<file path="src/rtl/header_stream.sv">
// Block header generator: accumulates per-channel min/max over BLOCK_PIX pixels
// and presents min, max, residual width, constant flag and compressable flag.
// Optional feature macro: HEADER_STREAM_SKIP_EN (drives out_skip from min==max).
module header_stream #(
   parameter int NUM_CH    = 4,
   parameter int CH_W      = 8,
   parameter int BLOCK_PIX = 32,
   parameter int LANES     = 8
) (
   input  logic                                  clk,
   input  logic                                  rst_n,
   input  logic                                  in_valid,
   output logic                                  in_ready,
   input  logic [LANES*NUM_CH*CH_W-1:0]          in_pixels,
   output logic                                  out_valid,
   input  logic                                  out_ready,
   output logic [NUM_CH*CH_W-1:0]                out_min,
   output logic [NUM_CH*CH_W-1:0]                out_max,
   output logic [NUM_CH*$clog2(CH_W+1)-1:0]      out_bits,
   output logic [NUM_CH-1:0]                     out_skip,
   output logic                                  out_compressable
);

   localparam int BEATS  = BLOCK_PIX / LANES;
   localparam int CNT_W  = (BEATS > 1) ? $clog2(BEATS) : 1;
   localparam int BITS_W = $clog2(CH_W + 1);

   // Handshake: a beat transfers on a cycle where in_valid && in_ready; a result
   // transfers on a cycle where out_valid && out_ready. Neither ready depends on
   // the matching valid, and both output sides come straight from state.
   typedef enum logic {
      ACCUM = 1'b0,
      HOLD  = 1'b1
   } state_t;

   state_t            state_q, state_d;
   logic [CNT_W-1:0]  cnt_q;
   logic [CH_W-1:0]   acc_min  [NUM_CH];
   logic [CH_W-1:0]   acc_max  [NUM_CH];
   logic [CH_W-1:0]   beat_min [NUM_CH];
   logic [CH_W-1:0]   beat_max [NUM_CH];
   logic              accept;
   logic              last_beat;

   function automatic logic [BITS_W-1:0] width_of(input logic [CH_W-1:0] d);
      width_of = '0;
      for (int i = 0; i < CH_W; i++) begin
         if (d[i]) width_of = BITS_W'(i + 1);
      end
   endfunction

   // Per-channel reduction across the lanes of the current beat.
   always_comb begin
      for (int c = 0; c < NUM_CH; c++) begin
         beat_min[c] = in_pixels[c*CH_W +: CH_W];
         beat_max[c] = in_pixels[c*CH_W +: CH_W];
         for (int l = 1; l < LANES; l++) begin
            if (in_pixels[(l*NUM_CH+c)*CH_W +: CH_W] < beat_min[c])
               beat_min[c] = in_pixels[(l*NUM_CH+c)*CH_W +: CH_W];
            if (in_pixels[(l*NUM_CH+c)*CH_W +: CH_W] > beat_max[c])
               beat_max[c] = in_pixels[(l*NUM_CH+c)*CH_W +: CH_W];
         end
      end
   end

   assign accept    = in_valid && in_ready;
   assign last_beat = (cnt_q == CNT_W'(BEATS - 1));

   always_comb begin
      state_d   = state_q;
      in_ready  = 1'b0;
      out_valid = 1'b0;
      case (state_q)
         ACCUM: begin
            in_ready = 1'b1;
            if (in_valid && last_beat) state_d = HOLD;
         end
         HOLD: begin
            out_valid = 1'b1;
            if (out_ready) state_d = ACCUM;
         end
         default: state_d = ACCUM;
      endcase
   end

   always_ff @(posedge clk or negedge rst_n) begin
      if (!rst_n) begin
         state_q <= ACCUM;
         cnt_q   <= '0;
         for (int c = 0; c < NUM_CH; c++) begin
            acc_min[c] <= '0;
            acc_max[c] <= '0;
         end
      end else begin
         state_q <= state_d;
         if (accept) begin
            cnt_q <= last_beat ? '0 : cnt_q + CNT_W'(1);
            // The first beat of a block overwrites, so nothing carries over.
            for (int c = 0; c < NUM_CH; c++) begin
               if (cnt_q == '0) begin
                  acc_min[c] <= beat_min[c];
                  acc_max[c] <= beat_max[c];
               end else begin
                  acc_min[c] <= (beat_min[c] < acc_min[c]) ? beat_min[c] : acc_min[c];
                  acc_max[c] <= (beat_max[c] > acc_max[c]) ? beat_max[c] : acc_max[c];
               end
            end
         end
      end
   end

   // Header fields derive only from registered accumulators and state.
   always_comb begin
      out_min          = '0;
      out_max          = '0;
      out_bits         = '0;
      out_skip         = '0;
      out_compressable = 1'b0;
      for (int c = 0; c < NUM_CH; c++) begin
         out_min[c*CH_W +: CH_W]     = acc_min[c];
         out_max[c*CH_W +: CH_W]     = acc_max[c];
         out_bits[c*BITS_W +: BITS_W] = width_of(acc_max[c] - acc_min[c]);
         if ((state_q == HOLD) && (width_of(acc_max[c] - acc_min[c]) < BITS_W'(CH_W)))
            out_compressable = 1'b1;
`ifdef HEADER_STREAM_SKIP_EN
         out_skip[c] = (state_q == HOLD) && (acc_min[c] == acc_max[c]);
`endif
      end
   end

endmodule
</file>
<file path="config.mk">
export PLATFORM = ihp-sg13g2
export DESIGN_NAME = header_stream
export DESIGN_NICKNAME = d
export VERILOG_FILES = /design/src/rtl/header_stream.sv
export SDC_FILE = /design/constraint.sdc
export NUM_CORES = 1
export LEC_CHECK = 0
export ABC_AREA = 1
export BUFFER_PORTS_ARGS = -buffer_cell sg13g2_buf_2
export CORE_ASPECT_RATIO = 0.75
export CORE_MARGIN = 20
export CORE_UTILIZATION = 35
export CTS_CLUSTER_SIZE = 7
export DETAILED_ROUTE_END_ITERATION = 10
export PLACE_DENSITY = 0.59
export SKIP_CTS_REPAIR_TIMING = 1
export SLEW_MARGIN = 20
export SYNTH_ARGS = -nofsm -noshare
export SYNTH_HDL_FRONTEND = slang
export SYNTH_SLANG_ARGS = --single-unit
export TNS_END_PERCENT = 20
</file>
<file path="constraint.sdc">
create_clock -name clk -period 10.6 [get_ports clk]
set_clock_uncertainty 0.2 [all_clocks]
set_input_delay 1.06 -clock clk [delete_from_list [all_inputs] [get_ports clk]]
set_output_delay 1.06 -clock clk [all_outputs]
set_load 0.01 [all_outputs]
</file>
After elaboration in Yosys (flattened, before gate mapping)
Cells that the tools add are included.

storage, ports and cells
  output and inout bits = 87
  input bits = 260
  memories kept = 0
  logic and storage cells = 222
  flip-flop bits (word level) = 67
  bits in latches = 0
  memory bits (writable) = 0
  bits in read-only memories = 0

operators by class
  $add $sub $neg = 5
  magnitude comparators = 68
  multiply operators = 0
  bitwise gates (word level) = 1
  divide/modulo/power cells = 0
  equal/unequal tests = 1
  shifts and indexed selects = 0
  reductions and logical operators = 23
  muxes and demuxes = 114

operator list
  cell                                                number
  two-way mux 8 bit                                   72
  greater-than comparator 8 bit                       32
  less-than comparator 8 bit                          32
  two-way mux 4 bit                                   28
  subtractor 8 bit                                    4
  less-than comparator 4 bit (second input constant)  4
  AND reduction 2 bit                                 8
  nonzero test 2 bit                                  8
  two-way mux 1 bit                                   12
  logical AND 1 bit                                   6
  adder 2 x 1 -> 2 bit (second input constant)        1
  equality test 2 bit (second input constant)         1
  zero test 2 bit                                     1
  two-way mux 2 bit                                   1
  case mux 1 bit (2 select lines)                     1
  NOT 1 bit                                           1

Depth between registers and ports, before layout
Gate-level depths: netlist of the first run.

  word-level depth = 17
  gate-level depth with buffers = 107
  mapped depth without buffers = 97

Worst setup path before layout of the first run
No wires, ideal clock.

  path type = input to register
  from = input in_pixels[7]
  to = register acc_max (netlist bit out_max[5])
  setup time = 0.118 ns
  data arrival time = 6.780 ns
  path slack = 3.502 ns
  cell stages on the path = 88
  buffers on the path = 17
  required time = 10.282 ns
  path through = buf_16 > inv_4 > nand2_2 > nand2_2 > nand4_1 > nor3_2 > nand2_2 > nand2_2 > buf_8 > nand2_2 > buf_4 > o21ai_1 > nand2_1 > o21ai_1 > nand3_1 > nand2_2 > nand3_1 > nand3_1 > [52 not listed] > buf_8 > nand2_2 > buf_8 > o21ai_1 > buf_4 > nor2_2 > nor2_1 > nand2_2 > nor2_2 > nand2_1 > nand2_2 > nand2_2 > nand2_2 > buf_8 > nand2_1 > buf_8 > nand2_2 > nand2_2

between the ends
  longest elaborated chain between the ends = 17
  elaborated cells between the ends (all ways) = 19
  those cells by class = 8 x order compare; 9 x mux; 2 x reduce/logical

RTL lines
  element                          line  text
  from (decl)                      14    input logic [LANES*NUM_CH*CH_W-1:0] in_pixels,
  greater-than comparator 8 bit    60    if (in_pixels[(l*NUM_CH+c)*CH_W +: CH_W] > beat_max[c])
  two-way mux 8 bit (*)            60
  greater-than comparator 8 bit    60
  two-way mux 8 bit (*)            60
  greater-than comparator 8 bit    60
  two-way mux 8 bit (*)            60
  greater-than comparator 8 bit    60
  two-way mux 8 bit (*)            60
  greater-than comparator 8 bit    60
  two-way mux 8 bit (*)            60
  greater-than comparator 8 bit    60
  two-way mux 8 bit (*)            60
  greater-than comparator 8 bit    60
  two-way mux 8 bit (*)            60
  greater-than comparator 8 bit    105   acc_max[c] <= (beat_max[c] > acc_max[c]) ? beat_max[c] : acc_max[c];
  nonzero test 2 bit (no line)     -
  AND reduction 2 bit (no line)    -
  to (signal, indexed assignment)  102   acc_max[c] <= beat_max[c];
  to (signal, indexed assignment)  105
  to (decl)                        39    logic [CH_W-1:0] acc_max [NUM_CH];

Mark *: on every way between the ends. The rest lies on a longest branch, timed or not. The select of a mux whose other input is x is not followed.
A chain may end at the register's enable or synchronous reset.

Worst setup path in the final report of the first run
  from = input in_pixels[7]
  to = register acc_max (netlist bit out_max[3])

Same word-level chain as after synthesis.

==> results of run 1 <==
==> cell usage after synthesis, drive strengths merged <==
| cell | number |
|---|---|
| a21o | 7 |
| a21oi | 146 |
| a221oi | 1 |
| a22oi | 130 |
| and2 | 16 |
| and3 | 1 |
| buf | 220 |
| dfrbpq | 67 |
| inv | 558 |
| nand2 | 1454 |
| nand2b | 52 |
| nand3 | 354 |
| nand3b | 15 |
| nand4 | 13 |
| nor2 | 366 |
| nor2b | 54 |
| nor3 | 16 |
| nor4 | 7 |
| o21ai | 252 |
| tielo | 1 |
| xnor2 | 51 |
| xor2 | 17 |
==> registers in the layout, summed over array words and instances (netlist names) <==
signal and flops:
out_min 32, cnt_q 2, out_max 32, state_q 1
==> through the flow <==
step / area [µm²] / hold slack [ns] / setup WS, ns
4_1_cts: 37330 / 0.09944 / 1.947
3_3_place_gp: 36490 / 0.08892 / 1.833
5_1_grt: 37330 / 0.1150 / 0.9365
2_1_floorplan: 36790 / 0.07172 / 3.502
3_5_place_dp: 36490 / 0.09139 / 1.729
6_report: 37330 / 0.1026 / 1.796
==> power breakdown <==
group / total, mW / switching (mW) / internal [mW]
sequential: 0.649 / 0.136 / 0.514
combinational: 2.50 / 1.56 / 0.940
clock: 0.343 / 0.104 / 0.235
==> layout make-up <==
type	instances	area, µm²	area share (%)
clock buffers	17	771.1	2.066
clock inverters	13	70.76	0.1896
inverters	558	3277	8.778
multi-input cells	2952	26150	70.04
flip-flops and latches	67	3282	8.792
tie cells	4	29.03	0.07776
repair buffers	432	3756	10.06
==> cell families (layout without fill, tap and decap cells) <==
kind of cell | Yosys count | after routing
AO/OA/AOI/OAI | 536 | 536
AND/OR/NAND/NOR | 2348 | 2348
other | 1 | 4
buffers and inverters | 778 | 1020
XOR/XNOR | 68 | 68
flip-flops | 67 | 67
==> how the worst min path moves through the flow <==
| stage | start | to | slack, ns | cells after the start |
|---|---|---|---|---|
| after global routing | cnt_q[1] | cnt_q[1] | 0.11 | 2 |
| after global placement | cnt_q[1] | cnt_q[1] | 0.09 | 2 |
| after CTS | cnt_q[1] | cnt_q[1] | 0.1 | 2 |
| final | cnt_q[0] | cnt_q[0] | 0.10 | 1 |
| after detailed placement | cnt_q[1] | cnt_q[1] | 0.09 | 2 |
| after floorplan | cnt_q[1] | cnt_q[1] | 0.07 | 2 |
==> routing by layer <==
layer / GRT usage, % / part of all wire [%]
Metal2: 21.23 / 52
Metal3: 14.81 / 45
Metal4: 0.09512 / 3.1
Metal5: 0 / 0.065
==> results_dict.tcl, run 1 <==
set metrics [dict create \
    status "finished with violations" \
    failed_checks "max-fanout violations" \
    dr.pass1.iters 5 \
    worstSetupPathDepth 80 \
    syn_area_um2 36770 \
    cts.sinks 67 \
    drv_fanout 1 \
    maxSlewViolCount 0 \
    die-area_um2 132800 \
    grt_max_degree 17 \
    cts_buffers 17 \
    cp-start-kind "input port" \
    r2r_setup_slack_ns 8.72 \
    synth_top_cell_by_area "nand2_1" \
    synthSimpleGateAreaFrac_pct 54.27 \
    most-common-layout-cells "nand2_1, inv_1, nand2_2" \
    clock_latency_ns 0.23 \
    floorplan.die.width_um 414.3 \
    route.metal4.wl_mm 2.883 \
    total_power_mw 3.488 \
    wl_metal2_mm 47.74 \
    die_height_um 320.7 \
    power_density_nw_per_um2 93.45 \
    via_count 22800 \
    crit_slowest_cell "nand4_1" \
    clkTransAtPathRegs_ns 0.02 \
    cp.arrival_ns 8.71 \
    core_area_um2 103200 \
    slew_headroom_pct 82.77 \
    gr-total-overflow 0 \
    avgSynthCellArea_um2 9.681 \
    worst-path-buf-inv 12 \
    dp_cells 4013 \
    drive_gt1_share_pct 24.34 \
    final_core_util_pct 36.18 \
    h-tree-depth 4 \
    finalHoldViolations 0 \
    worstReg2RegEnd "out_max[25]" \
    hold_class "flop to flop" \
    initial_core_util_pct 35.63 \
    ys_seq_area_share_pct 8.928 \
    cpPeakStageDelay_ns 0.31 \
    tapCellCount 0 \
    end_kind "flop" \
    place_hpwl_mm 80.85 \
    io_buffers 342 \
    finalNonFillerCells 4043 \
    ys_warn_count 1 \
    yosysTopAreaCellShare_pct 20.04 \
    synthCells 3798 \
    ys_ff_latch 67 \
    endpoint "out_max[3]" \
    crit_fanout 8 \
    areaGrowthSynthToFinish_pct 1.535 \
    timing_worst_slew_pin_value_ns 0.4320 \
    fin_crit_sh_pct 83.06 \
    wl_mm 92.02 \
    finalCriticalPeriod_ns 8.804 \
    yosys-top-cells-area "nand2_1, nand2_2, dfrbpq_1, nand3_1, buf_8" \
    layout_commonest_cell "nand2_1" \
    cts_tree "done" \
    grt_use_total_pct 8.879 \
    ios 347 \
    r2r_start "state_q" \
    final_nets 4292 \
    muxShareOfSynthArea_pct 0 \
    cpMostUsedCell "nand2_2" \
    reg2reg_depth 7 \
    yosys.area_share.xor_xnor_pct 2.685 \
    grt_pass1_wl_mm 143.1 \
    drt_iter0_markers 999 \
    max_freq_mhz 113.6 \
    viasPerCell 5.638 \
    fin_setup_tns_ns 0 \
    routedWlPerCell_um 22.76 \
    ctsLongestPathBuffers 2 \
    path_class "input port to flop" \
    vdd_drop_max_v 0.006600 \
    synth_comb_area_leader "simple AND/OR/NAND/NOR gates" \
    ant_nets 0 \
    drc 0 \
    ctsRootBufferMaster "buf_16" \
    antenna_found_initial 0 \
    critPathRequiredTime_ns 10.51 \
    gp_congestion 0.5094 \
    crit_start "in_pixels[7]" \
    leakage_nw 4186 \
    cap_violations 0 \
    finalSetupViolations 0 \
    synth_cell_types 37 \
    cpLargestDelayFamily "simple AND/OR/NAND/NOR gates" \
    num-fill-cells 7431 \
    rsz0062_at_grt "no" \
    dr_wl_metal3_mm 41.33 \
    synth-compound-area-share_pct 14.15 \
    std_cell_rows 73 \
    n_antenna_cell 0 \
    first_global_vias 22780 \
]
No activity file was read; power rests on OpenSTA's default activity.
==> run 2, diff against run 1 <==
- PLACE_DENSITY: 0.59 -> 0.61
- clock period: 10.6 -> 7.6 ns (I/O delays scaled with it)
==> run 2 against run 1 <==
Net effect: the run still ends with max-fanout violations unresolved; first-iteration DRC count rose by 7.9%; clock power rose by 40%; critical path type unchanged; via count rose by 5.4%; flip-flop and latch count did not move; sequential power rose by 40%; largest power group unchanged; largest cell class unchanged; power rose by 51%; critical endpoint is now out_max[8]; sequential share of layout area fell by 0.68 points.
==> results_dict.tcl, run 2 (synthesis results as in run 1) <==
set metrics [dict create \
    status "finished with violations" \
    failed_checks "max-fanout violations" \
    clkTransAtPathRegs_ns 0.02 \
    seq_area_um2 3282 \
    r2r_setup_slack_ns 5.47 \
    grt_max_degree 17 \
    end_kind "flop" \
    die_height_um 320.7 \
    reg2reg_depth 8 \
    final_nets 4550 \
    place_hpwl_mm 81.46 \
    timing_worst_slew_pin_value_ns 0.4753 \
    antenna_found_initial 0 \
    dr_wl_metal3_mm 42.77 \
    route.metal4.wl_mm 2.774 \
    viasPerCell 5.586 \
    areaGrowthSynthToFinish_pct 10.03 \
    finalCriticalPeriod_ns 7.228 \
    fin_crit_sh_pct 95.11 \
    gr-total-overflow 0 \
    vdd_drop_max_v 0.005905 \
    grt_use_total_pct 8.902 \
    grt_pass1_wl_mm 144.7 \
    routedWlPerCell_um 22.43 \
    ios 347 \
    tapCellCount 0 \
    cp.arrival_ns 7.13 \
    setup_ws_ns 0.3719 \
    core_area_um2 103200 \
    std_cell_rows 73 \
    crit_slowest_cell "nand4_1" \
    cts_tree "done" \
    die-area_um2 132800 \
    ctsLongestPathBuffers 2 \
    crit_fanout 7 \
    cpPeakStageDelay_ns 0.22 \
    cts.sinks 67 \
    dr.pass1.iters 5 \
    drc 0 \
    hold_class "flop to flop" \
    ctsRootBufferMaster "buf_16" \
    drv_fanout 1 \
    cp-start-kind "input port" \
    floorplan.die.width_um 414.3 \
    via_count 24030 \
    max_freq_mhz 138.4 \
    most-common-layout-cells "nand2_1, nand2_2, inv_1" \
    critPathRequiredTime_ns 7.50 \
    clock_latency_ns 0.22 \
    cpMostUsedCell "nand2_2" \
    h-tree-depth 4 \
    total_power_mw 5.272 \
    endpoint "out_max[8]" \
    drive_gt1_share_pct 27.46 \
    fin_setup_tns_ns 0 \
    final_area_um2 40450 \
    finalSetupViolations 0 \
    pre_cts_ws_ns -0.1162 \
    crit_start "in_pixels[47]" \
    first_global_vias 23080 \
    n_antenna_cell 0 \
    ant_nets 0 \
    rsz0062_at_grt "yes" \
    worstReg2RegEnd "out_max[8]" \
    wl_metal2_mm 50.91 \
    power_density_nw_per_um2 130.3 \
    num-fill-cells 7190 \
    place_area_um2 36750 \
    cts_buffers 17 \
    wl_mm 96.45 \
    multiInputGateArea_um2 26540 \
    io_buffers 342 \
    cap_violations 0 \
    path_class "input port to flop" \
    leakage_nw 4058 \
    maxSlewViolCount 0 \
    finalHoldViolations 0 \
    drt_iter0_markers 1078 \
    slew_headroom_pct 81.05 \
    layout_commonest_cell "nand2_1" \
    initial_core_util_pct 35.63 \
    r2r_start "state_q" \
    gp_congestion 0.5240 \
]
run 2: worst max-delay path: cells and delay by family:
family          cells  cell delay [ns]
buf+inv            13             1.10
xor+xnor            1             0.13
simple gates       55             3.87
compound gates     11             1.29
run 2: how the worst min path moves through the flow:
stage,depth (start not counted),endpoint,startpoint
floorplan,2,cnt_q[1],cnt_q[1]
global placement,2,cnt_q[1],cnt_q[1]
detailed placement,2,cnt_q[1],cnt_q[1]
CTS,2,cnt_q[1],cnt_q[1]
global route,1,cnt_q[0],cnt_q[0]
finish,2,cnt_q[1],cnt_q[1]
run 2: metrics by stage:
stage / util [%] / hold WS [ns] / std cells
finish: 39.21 / 0.09364 / 4301
global route: 39.21 / 0.1168 / 4301
CTS: 36.44 / 0.09762 / 4073
detailed placement: 35.62 / 0.08899 / 4043
global placement: 35.62 / 0.08660 / 4043
floorplan: - / 0.07172 / 3801
run 2: power breakdown:
part,switching (mW),internal (mW)
sequential,0.190,0.716
clock,0.150,0.327
combinational,2.30,1.58
total,2.64,2.62
run 2: final cells by class:
cell class	count	share of cell area, %
repair buffers	690	16.00
multi-input cells	2952	65.59
clock inverters	13	0.1749
flip-flops and latches	67	8.114
inverters	558	8.136
clock buffers	17	1.906
tie cells	4	0.07176
run 2: per-layer routing:
metal / GRT usage [%] / vias up / part of all wire, %
Metal1: - / 12840 / -
Metal2: 21.28 / 10750 / 53
Metal3: 14.87 / 434 / 44
Metal4: 0.07610 / 2 / 2.9
Metal5: 0 / - / 0.0041
==> run 3, diff against run 2 <==
- ABC_AREA: 1 -> 0
- PLACE_DENSITY: 0.61 -> 0.59
==> run 3 against run 2 <==
Net effect: the run ends with max-fanout violations, negative setup slack unresolved; register-to-register slack worse by 0.02 ns; critical path depth shrank 24; fmax down 5.6%; cell count rose by 30%; final area is 42% higher; critical path type unchanged; die area grew 39%; worst setup slack got worse by 0.43 ns; utilization fell by 0.70 points.
==> results_dict.tcl, run 3 <==
set metrics [dict create \
    gr-total-overflow 0 \
    cp.arrival_ns 7.56 \
    critPathRequiredTime_ns 7.50 \
    ctsLongestPathBuffers 2 \
    status "finished with violations" \
    routedWlPerCell_um 27.72 \
    seq_power_share_pct 13.3 \
    yosysMostFrequentCell "o21ai_1" \
    syn_area_um2 53190 \
    final_nets 5834 \
    combPwrFrac_pct 79.5 \
    drive_gt1_share_pct 12.44 \
    clock_latency_ns 0.23 \
    grt_max_degree 17 \
    leakage_nw 5947 \
    ant_nets 0 \
    io_buffers 342 \
    most-common-layout-cells "buf_1, o21ai_1, nand2_1" \
    initial_core_util_pct 35.56 \
    die_height_um 377.6 \
    synth_comb_area_leader "simple AND/OR/NAND/NOR gates" \
    grt_use_total_pct 10.16 \
    place_area_um2 54200 \
    end_kind "flop" \
    crit_fanout 8 \
    drc 0 \
    drv_fanout 1 \
    p_int_mw 3.451 \
    clockPowerShare_pct 7.3 \
    fin_setup_tns_ns -0.5296 \
    ios 347 \
    ys_seq_area_share_pct 6.171 \
    p_switching_mw 3.252 \
    grt_pass1_wl_mm 232.0 \
    ys_ff_latch 67 \
    final_area_um2 57600 \
    die-area_um2 185100 \
    dr.pass1.iters 5 \
    first_global_vias 35350 \
    crit_start "in_pixels[40]" \
    max_freq_mhz 130.6 \
    synth_top_cell_by_area "mux2_1" \
    synth_flop_cell "dfrbpq_1" \
    cp-start-kind "input port" \
    power_density_nw_per_um2 116.5 \
    synthCells 5088 \
    layout_commonest_cell "buf_1" \
    finalHoldViolations 0 \
    h-tree-depth 4 \
    cts_tree "done" \
    antenna_found_initial 1 \
    cap_violations 0 \
    synth_cell_types 42 \
    viasPerCell 6.586 \
    path_class "input port to flop" \
    maxSlewViolCount 0 \
    cts.sinks 67 \
    areaGrowthSynthToFinish_pct 8.288 \
    muxShareOfSynthArea_pct 10.99 \
    cts_buffers 17 \
    tapCellCount 0 \
    crit_slowest_cell "a221oi_1" \
    timing_worst_slew_pin_value_ns 0.5873 \
    synthSimpleGateAreaFrac_pct 34.92 \
    dp_cells 5375 \
    rsz0062_at_grt "yes" \
    via_count 36780 \
    core_area_um2 149600 \
    drt_iter0_markers 2165 \
    cpMostUsedCell "buf_2" \
    vdd_drop_max_v 0.003872 \
    yosys-top-cells-area "mux2_1, o21ai_1, nand2_1, nor2_1, a21oi_1" \
    hold_class "flop to flop" \
    slew_headroom_pct 76.58 \
    finalNonFillerCells 5585 \
    n_antenna_cell 0 \
    finalCriticalPeriod_ns 7.659 \
    failed_checks "max-fanout violations, negative setup slack" \
    hold_path.startpoint "cnt_q[1]" \
    std_cell_rows 88 \
    r2r_start "out_min[8]" \
    finalSetupViolations 16 \
    yosys.area_share.xor_xnor_pct 2.893 \
    synth-compound-area-share_pct 26.93 \
    avgSynthCellArea_um2 10.45 \
    floorplan.die.width_um 490.2 \
    place_hpwl_mm 129.2 \
    setup_ws_ns -0.05896 \
    switching_share_pct 48.47 \
    yosysTopAreaCellShare_pct 10.88 \
    gp_congestion 0.5433 \
    cpPeakStageDelay_ns 0.23 \
    wl_mm 154.8 \
    clkTransAtPathRegs_ns 0.03 \
    ys_warn_count 1 \
    synth_common_cells "o21ai_1, nand2_1, nor2_1, buf_1, a21oi_1" \
    ctsRootBufferMaster "buf_16" \
    fin_crit_sh_pct 100.8 \
]
[run 3: cell types whose count changed in the layout (fill, tap and decap cells not counted), sizes merged, moves of 104 or more]
cell    before   now
a21o         7   141
a21oi      146   372
a221oi       1   191
and2        16   120
buf        707  1239
inv        571   375
mux2         0   322
nand2     1454   542
nand3      354   194
nor3        16   194
o21ai      252   531
[run 3: power groups by stage]
| stage | clock network, mW | registers (mW) | logic [mW] |
|---|---|---|---|
| 2_1_floorplan | 0 | 0.802 | 3.97 |
| 6_report | 0.487 | 0.891 | 5.33 |
| 5_1_grt | 0.507 | 0.919 | 5.85 |
| 4_1_cts | 0.488 | 0.895 | 4.99 |
| 3_3_place_gp | 0 | 0.895 | 4.90 |
| 3_5_place_dp | 0 | 0.898 | 4.97 |
[run 3: cells by family (layout without fill, tap and decap cells)]
| group | Yosys count | in the layout |
|---|---|---|
| flip-flops | 67 | 67 |
| AO/OA/AOI/OAI | 1374 | 1374 |
| buffers and inverters | 1120 | 1614 |
| XOR/XNOR | 106 | 106 |
| multiplexers | 322 | 322 |
| AND/OR/NAND/NOR | 2098 | 2098 |
| other | 1 | 4 |
[run 3: critical path, delay by kind of cell]
| kind | cells | cell delay [ns] |
|---|---|---|
| xor gates and xnor gates | 1 | 0.10 |
| muxes | 4 | 0.67 |
| AOI/OAI and AO/OA | 18 | 2.38 |
| buffers and inverters | 18 | 1.93 |
| and+or+nand+nor | 15 | 1.67 |
[run 3: through the flow]
stage	setup WS [ns]	hold WS, ns	utilization, %	total power, mW
after floorplan	0.07864	0.1342	-	4.773
after global routing	-0.4784	0.1109	38.50	7.272
after global placement	-0.2234	0.1014	36.23	5.793
final	-0.05896	0.1096	38.50	6.709
after CTS	-0.1674	0.09863	36.79	6.375
after detailed placement	-0.4487	0.1053	36.23	5.869
[run 3: area by class of cell]
class	count	area (µm²)
Clock inverter	13	70.76
Fill cell	10180	92000
Multi-Input combinational cell	3900	40830
Timing Repair Buffer	1222	10650
Inverter	362	1978
Tie cell	4	29.03
Clock buffer	17	771.1
Sequential cell	67	3282
[run 3: metal layers]
layer | GRT usage [%] | vias up | routed length [µm]
Metal1 | - | 18480 | -
Metal4 | 0.08322 | 17 | 6712
Metal2 | 22.29 | 17030 | 71990
Metal5 | 0 | - | 119
Metal3 | 18.57 | 1253 | 76010
[run 3: worst paths after layout]
path | to | slack [ns] | cells past startpoint
max in group asynchronous | out_min[13] | 5.90 | 3
worst min register to register | cnt_q[1] | 0.11 | 1
worst max register to register | out_min[8] | 5.45 | 12
min in group asynchronous | out_min[1] | 0.64 | 1
worst max-delay path | out_max[12] | -0.06 | 56
worst min-delay path | cnt_q[1] | 0.11 | 1
